**config.mk**
```make
export PLATFORM = asap7
export DESIGN_NAME = micro_sequencer
export DESIGN_NICKNAME = d
export VERILOG_FILES = /design/src/rtl/micro_sequencer.sv
export SDC_FILE = /design/constraint.sdc
export NUM_CORES = 1
export LEC_CHECK = 0
export ABC_AREA = 1
export BUFFER_PORTS_ARGS = -buffer_cell BUFx2_ASAP7_75t_R
export CAP_MARGIN = 20
export CORE_MARGIN = 0.5
export CORE_UTILIZATION = 57
export CORNER = TC
export CTS_BUF_LIST = BUFx8_ASAP7_75t_R
export CTS_CLUSTER_SIZE = 20
export DETAILED_ROUTE_END_ITERATION = 10
export PLACE_DENSITY = 0.79
export RECOVER_POWER = 50
export SETUP_SLACK_MARGIN = 2.0
export SLEW_MARGIN = 20
export SYNTH_ARGS = -nofsm -noshare
export SYNTH_HDL_FRONTEND = slang
export SYNTH_SLANG_ARGS = --single-unit
```
**constraint.sdc**
```tcl
# times in ps, capacitances in fF
create_clock -name i_clk -period 230 [get_ports i_clk]
set_input_delay 23 -clock i_clk [delete_from_list [all_inputs] [get_ports i_clk]]
set_output_delay 23 -clock i_clk [all_outputs]
set_load 3 [all_outputs]
```
**src/rtl/micro_sequencer.sv**
```systemverilog
// rtl/micro_sequencer.sv - opcode-driven microcode sequencer with a runtime-writable table
module micro_sequencer #(
    parameter int OPC_W     = 2,
    parameter int SIG_W     = 8,
    parameter int STEP_W    = 2,
    parameter bit HOLD_IDLE = 1'b0
) (
    input  logic                    i_clk,
    input  logic                    i_rst,
    input  logic                    i_instr_valid,
    output logic                    o_instr_ready,
    input  logic [OPC_W-1:0]        i_instr,
    input  logic                    i_cfg_we,
    input  logic [OPC_W+STEP_W-1:0] i_cfg_addr,
    input  logic [SIG_W:0]          i_cfg_data,
    output logic [SIG_W-1:0]        o_signal,
    output logic                    o_sig_valid,
    output logic                    o_done,
    output logic                    o_busy
);

    localparam int DEPTH = 2 ** (OPC_W + STEP_W);

    typedef enum logic {S_IDLE, S_RUN} state_t;

    state_t              r_state;
    logic [STEP_W-1:0]   r_step;
    logic [OPC_W-1:0]    r_opc;
    logic [SIG_W-1:0]    r_signal;
    logic                r_sig_valid;
    logic                r_done;
    logic [SIG_W:0]      r_tbl [DEPTH];

    logic                w_accept;
    logic [STEP_W-1:0]   w_step_inc;
    logic [SIG_W:0]      w_first_entry;
    logic [SIG_W:0]      w_next_entry;

    // A new opcode can be taken when idle or on the last word of the current sequence
    assign o_instr_ready = (r_state == S_IDLE) || (r_state == S_RUN && r_done);
    assign w_accept      = i_instr_valid && o_instr_ready;
    assign w_step_inc    = r_step + 1'b1;
    // Combinational reads: a same-edge write is not yet visible, so reads see old contents
    assign w_first_entry = r_tbl[{i_instr, {STEP_W{1'b0}}}];
    assign w_next_entry  = r_tbl[{r_opc, w_step_inc}];

    assign o_signal    = r_signal;
    assign o_sig_valid = r_sig_valid;
    assign o_done      = r_done;
    assign o_busy      = (r_state == S_RUN);

    // Microcode table: reset to single-word zero sequences, written one entry per strobe
    always_ff @(posedge i_clk) begin
        if (i_rst) begin
            for (int i = 0; i < DEPTH; i++) begin
                r_tbl[i] <= {1'b1, {SIG_W{1'b0}}};
            end
        end else if (i_cfg_we) begin
            r_tbl[i_cfg_addr] <= i_cfg_data;
        end
    end

    // Sequencer FSM: start on accept, step until LAST or the final step index, then idle
    always_ff @(posedge i_clk) begin
        if (i_rst) begin
            r_state     <= S_IDLE;
            r_step      <= '0;
            r_opc       <= '0;
            r_signal    <= '0;
            r_sig_valid <= 1'b0;
            r_done      <= 1'b0;
        end else if (w_accept) begin
            r_state     <= S_RUN;
            r_step      <= '0;
            r_opc       <= i_instr;
            r_signal    <= w_first_entry[SIG_W-1:0];
            r_sig_valid <= 1'b1;
            r_done      <= w_first_entry[SIG_W];
        end else if (r_state == S_RUN && !r_done) begin
            r_step      <= w_step_inc;
            r_signal    <= w_next_entry[SIG_W-1:0];
            // The last step index ends the sequence so the counter never wraps
            r_done      <= w_next_entry[SIG_W] || (w_step_inc == {STEP_W{1'b1}});
        end else if (r_state == S_RUN) begin
            r_state     <= S_IDLE;
            r_sig_valid <= 1'b0;
            r_done      <= 1'b0;
            if (!HOLD_IDLE) begin
                r_signal <= '0;
            end
        end
    end

endmodule

```
# Word level (Yosys, flattened, before mapping)
# Memories as Yosys holds them, arrays and structs flattened.
# Cells that the tools add are included.
# W data, S select, Z words.
# word_totals
mem_bits_rw	144
elab_cells	40
ff_bits	15
in_bits	19
latch_bits	0
output_inout_bits	12
mem_count	1
rom_bits	0
# mem_list
name	words	word_bits	read_ports	rd_clocked_by_memory_dff	wr	line	text
r_tbl	16	9	2	0	16	32	logic [SIG_W:0] r_tbl [DEPTH];
# op_classes
addsub	1
n_shift	0
n_mul	0
muxes	18
magnitude_cmp	0
bitwise_logic	1
eq_ne	2
div_mod_pow	0
reduce_logical	11
# op_table
op	count
$mux W8	3
$mux W1	13
$mux W9	1
$reduce_or A9 Y1	1
$mux W4	1
$logic_and A1 B1 Y1	3
$reduce_bool A3 Y1	1
$add A2 B1 Y2 const B	1
$eq A2 B2 Y1 const B	1
$logic_or A1 B1 Y1	2
$ne A2 B2 Y1 const B	1
$reduce_and A2 Y1	1
$reduce_bool A2 Y1	1
$reduce_or A2 Y1	1
$logic_not A1 Y1	1
$not A1 Y1	1

# Depth between registers and ports, before layout
# depth
word_depth	5
mapped_depth	10
ltp_nobuf	8

# Least setup slack after synthesis
# OpenSTA, ideal clock, no wires.
# synth_timing
kind	register to register
startpoint	reg r_step[1]
endpoint	reg r_signal[6] (netlist: o_signal[6])
stages_incl_launch_ff	10
t_arrival_ps	233.5
synth_period_minus_slack_ps	254.1
setup_slack_ps	-24.1
required_ps	209.4
path_buffers	1
setup_time_ps	20.6
path_cell_list	DFFHQNx1 -> INVx4 -> NOR2x2 -> BUFx4f -> AOI21x1 -> NAND2x1 -> OAI21x1 -> NOR2x1 -> OAI21x1 -> AOI21x1
# synth_via
elab_chain_len	4
# synth_rtl
element	line	text
from (decl)	27	logic [STEP_W-1:0] r_step;
from (signal assigned)	80	r_step <= w_step_inc;
$add A2 B1 Y2	42	assign w_step_inc = r_step + 1'b1;
$mem_v2 Z16 W9	--	
$mux W8	79	end else if (r_state == S_RUN && !r_done) begin
$mux W8	72	end else if (w_accept) begin
to (signal assigned)	76	r_signal <= w_first_entry[SIG_W-1:0];
to (signal assigned)	81	r_signal <= w_next_entry[SIG_W-1:0];
to (decl)	29	logic [SIG_W-1:0] r_signal;
# No other way between the ends.
# A chain may end at the register's enable or synchronous reset.

# Final worst setup path
# layout_timing
startpoint	reg r_step[1]
endpoint	reg r_signal[2] (netlist: o_signal[2])
# Same word-level chain as after synthesis.

==> metrics.md <==
| Metric | Value |
|---|---|
| Slew margin rel. | between 60% and 70% |
| Clk buf depth | 2 |
| Post-DP HPWL | approximately 2 mm |
| Vias in the first global route | 7,136 |
| Worst-path clk slew | 19 ps |
| Max-Cap Viols | 0 |
| Finished Layout Cells | around 1,100 |
| Root Driver | BUFx8 |
| Routed wire length | 2.75 mm |
| # DRC | 0 |
| Post-synthesis area per instance | 0.128 um2 |
| Reg-to-reg setup timing slack | -18 ps |
| Clk pwr share | 37.8% |
| Total congestion overflow | 0 |
| GRT Total Usage | around 15% |
| F_max | around 4.0 GHz |
| Critical Path Source | r_step[1]$_SDFFE_PP0P_ |
| Global-route wire length before repair | 4.06 mm |
| # IOs | 31 |
| Worst skew pair latency | 67 ps |
| Area contributors post-synth | DFFHQNx1 40%, AO22x1 15%, NAND2x1 9.0% |
| Syn Nets | around 900 |
| GP Congestion | 0.629 |
| Final Max Tran Viols | 0 |
| Power Density | 13,500 nW/um2 |
| CP Launch Type | register |
| CP arrival | roughly 300 ps |
| Horiz. Die Dim | 15.1 um |
| Setup TNS | -132 ps |
| Critical Path Fanout Max | 16 |
| Crit Path Category | reg2reg |
| Drt wl/cell | roughly 2.6 um |
| Status | finished, violations left |
| #FFs+latches synth | around 160 |
| Logic pwr share | a little over an eighth |
| Yosys cell types | 31 |
| WP data required | approximately 280 ps |
| Worst-case hold slack | about 3.9 ps |
| Pleak | approximately 110 nW |
| Port Buf Inserts | 30 |
| CTS H-Tree Depth | 4 |
| Total number of yosys warnings | 1 |
| ANT cells | 0 |
| Tightest Hold Check Type | in2reg |
| Worst r2r src | r_step[1]$_SDFFE_PP0P_ |
| Sequential-to-total area share from yosys stat | 40.3% |
| DR pass1 iterations | 4 |
| Tcrit/Tclk final | 108% |
| RSZ-0062 raised after global routing | yes |
| TritonCTS clock tree | built |
| Die Ht | 15.1 um |
| DR WL M3 | approximately 1.4 mm |
| Final hold violations | 0 |
| Cell area after synthesis | 113 um2 |
| Failing checks | setup timing |
| Wire length on M2 | 959 um |
| Internal power | ~1.2 mW |
| Synth area leader | DFFHQNx1 |
| Post-synth top area share | 40.3% |
| Max VDD drop | ~5.5 mV |
| CTS buffer count | 17 |
| # placed instances | just over 1,000 |
| WL M4 | ~360 um |
| Pre-CTS setup slack | -23.4 ps |
| Final setup violation count | 9 |
| Detailed Route Iter0 Violations | approximately 180 |
| Number of nets still failing antenna checks after routing | 0 |
| Starting Density | slightly below 60% |
| Setup Skew | about 6.4 ps |
| Largest net degree at the start of global routing | 38 |
| HP Start | i_instr_valid |
| Die ar. | 227 um2 |
| Share of cells above drive strength 1 | about a fifth |
| Psw | ~0.50 mW |
| Row cnt | between 50 and 60 |
| Reg power frac | 48.8% |
| Min Tclk post-route | ~250 ps |
| Sinks on Clock Net | between 150 and 200 |
| Worst setup EP type | register |
| Synth Instances | 880 |
| Total number of vias | ~8,000 |
| Core Region | a little under 200 um2 |
| Worst setup margin | -18.2 ps |
| Switching power share of the total | between 20% and 30% |
| NumNets Final | 963 |
| DR vias/cell | 7.75 |
| Syn-to-layout area delta | 11.9% |
| Worst-margin pin slew | between 100 and 150 ps |
[metal layers]
layer / up-vias / track usage (%) / part of all wire, %
M1: 3052 / - / -
M7: - / 0 / 0
M4: 48 / 3.62 / 13
M3: 599 / 30.8 / 51
M2: 4512 / 35.6 / 35
M5: 0 / 2.50 / 1.3
M6: 0 / 0 / 0
[Yosys cell counts]
cell type / instances
NOR2x2: 2
XOR2x2: 1
OA21x2: 22
AOI22x1: 13
AO21x1: 35
OAI22x1: 6
OAI21x1: 52
INVx2: 1
BUFx3: 6
DFFHQNx1: 156
AND4x1: 1
AOI211x1: 1
XOR2x1: 1
NOR2x1: 53
AND2x2: 29
OR2x2: 1
AND3x1: 5
INVx4: 1
AO221x1: 9
AOI21x1: 22
INVx5: 1
INVx1: 167
AND2x4: 1
BUFx2: 23
BUFx6f: 5
AO22x1: 130
NOR3x1: 3
OA211x2: 2
NAND2x1: 116
BUFx4f: 4
NAND3x1: 11
[area by class of cell]
type                    instances  area (um2)
well taps                     102        2.97
repair buffers                 83        8.11
clock inverters                14        1.98
clock buffers                  18        3.15
flip-flops and latches        156        45.5
fillers                       979        66.2
multi-input cells             516        57.1
inverters                     170        7.58
[critical path, cell delays in order (launching register included)]
cell      delay, ps
DFFHQNx1         58
BUFx6f           28
INVx5            12
NOR2x2           14
BUFx6f           30
NAND2x1          16
OAI21x1          11
NOR2x1           13
NOR2x1           19
OAI21x1          14
AOI21x1          15
[power groups by stage]
stage	combinational [mW]	sequential (mW)	clock, mW
global placement	0.219	0.863	0
CTS	0.223	0.833	0.642
floorplan	0.168	0.861	0
detailed placement	0.220	0.863	0
finish	0.229	0.832	0.645
global route	0.236	0.832	0.663
[layout by cell type, fill, tap and decap left out, types with 11 or more instances in the layout]
cell type	count
AND2x2	29
AO21x1	35
AO22x1	130
AOI21x1	22
AOI22x1	13
BUFx2	32
BUFx3	29
BUFx6f	20
BUFx8	18
DFFHQNx1	156
INVx1	166
NAND2x1	107
NAND3x1	11
NOR2x1	52
OA21x2	22
OAI21x1	52
[path summary, 6_finish.rpt]
check,end,depth (start not counted)
max,o_signal[2]$_SDFFE_PP0P_,10
min,o_busy$_SDFFE_PP0P_,3
max reg2reg,o_signal[2]$_SDFFE_PP0P_,10
min reg2reg,r_tbl[13][8]$_SDFFCE_PN1P_,1
[timing repair]
item	in CTS	in global routing
resized for setup	11	5
pin swaps	4	2
setup buffers	2	2
gates cloned	1	0
hold buffers	2	0
endpoints found under the hold margin	2	0
setup endpoints to repair	10	10
[through the flow]
| stage | instance area (um2) | total power [mW] | util [%] |
|---|---|---|---|
| 5_1_grt | 126 | 1.73 | 65.6 |
| 3_5_place_dp | 120 | 1.08 | 62.3 |
| 4_1_cts | 126 | 1.70 | 65.4 |
| 3_3_place_gp | 120 | 1.08 | 62.3 |
| 6_report | 126 | 1.71 | 65.6 |
| 2_1_floorplan | 113 | 1.03 | - |
[cells by family after synthesis]
family / Yosys count / share of synthesized area [%]
buffers and inverters: 208 / 9.70
XOR/XNOR: 2 / 0.297
AND/OR/NAND/NOR: 222 / 18.3
AO/OA/AOI/OAI: 292 / 31.4
flip-flops: 156 / 40.3
[registers in the layout, indices dropped and copies added (netlist names)]
signal       cells
r_tbl          141
o_done           1
o_busy           1
o_signal         8
o_sig_valid      1
r_opc            2
r_step           2
No activity file was read; power rests on OpenSTA's default activity.
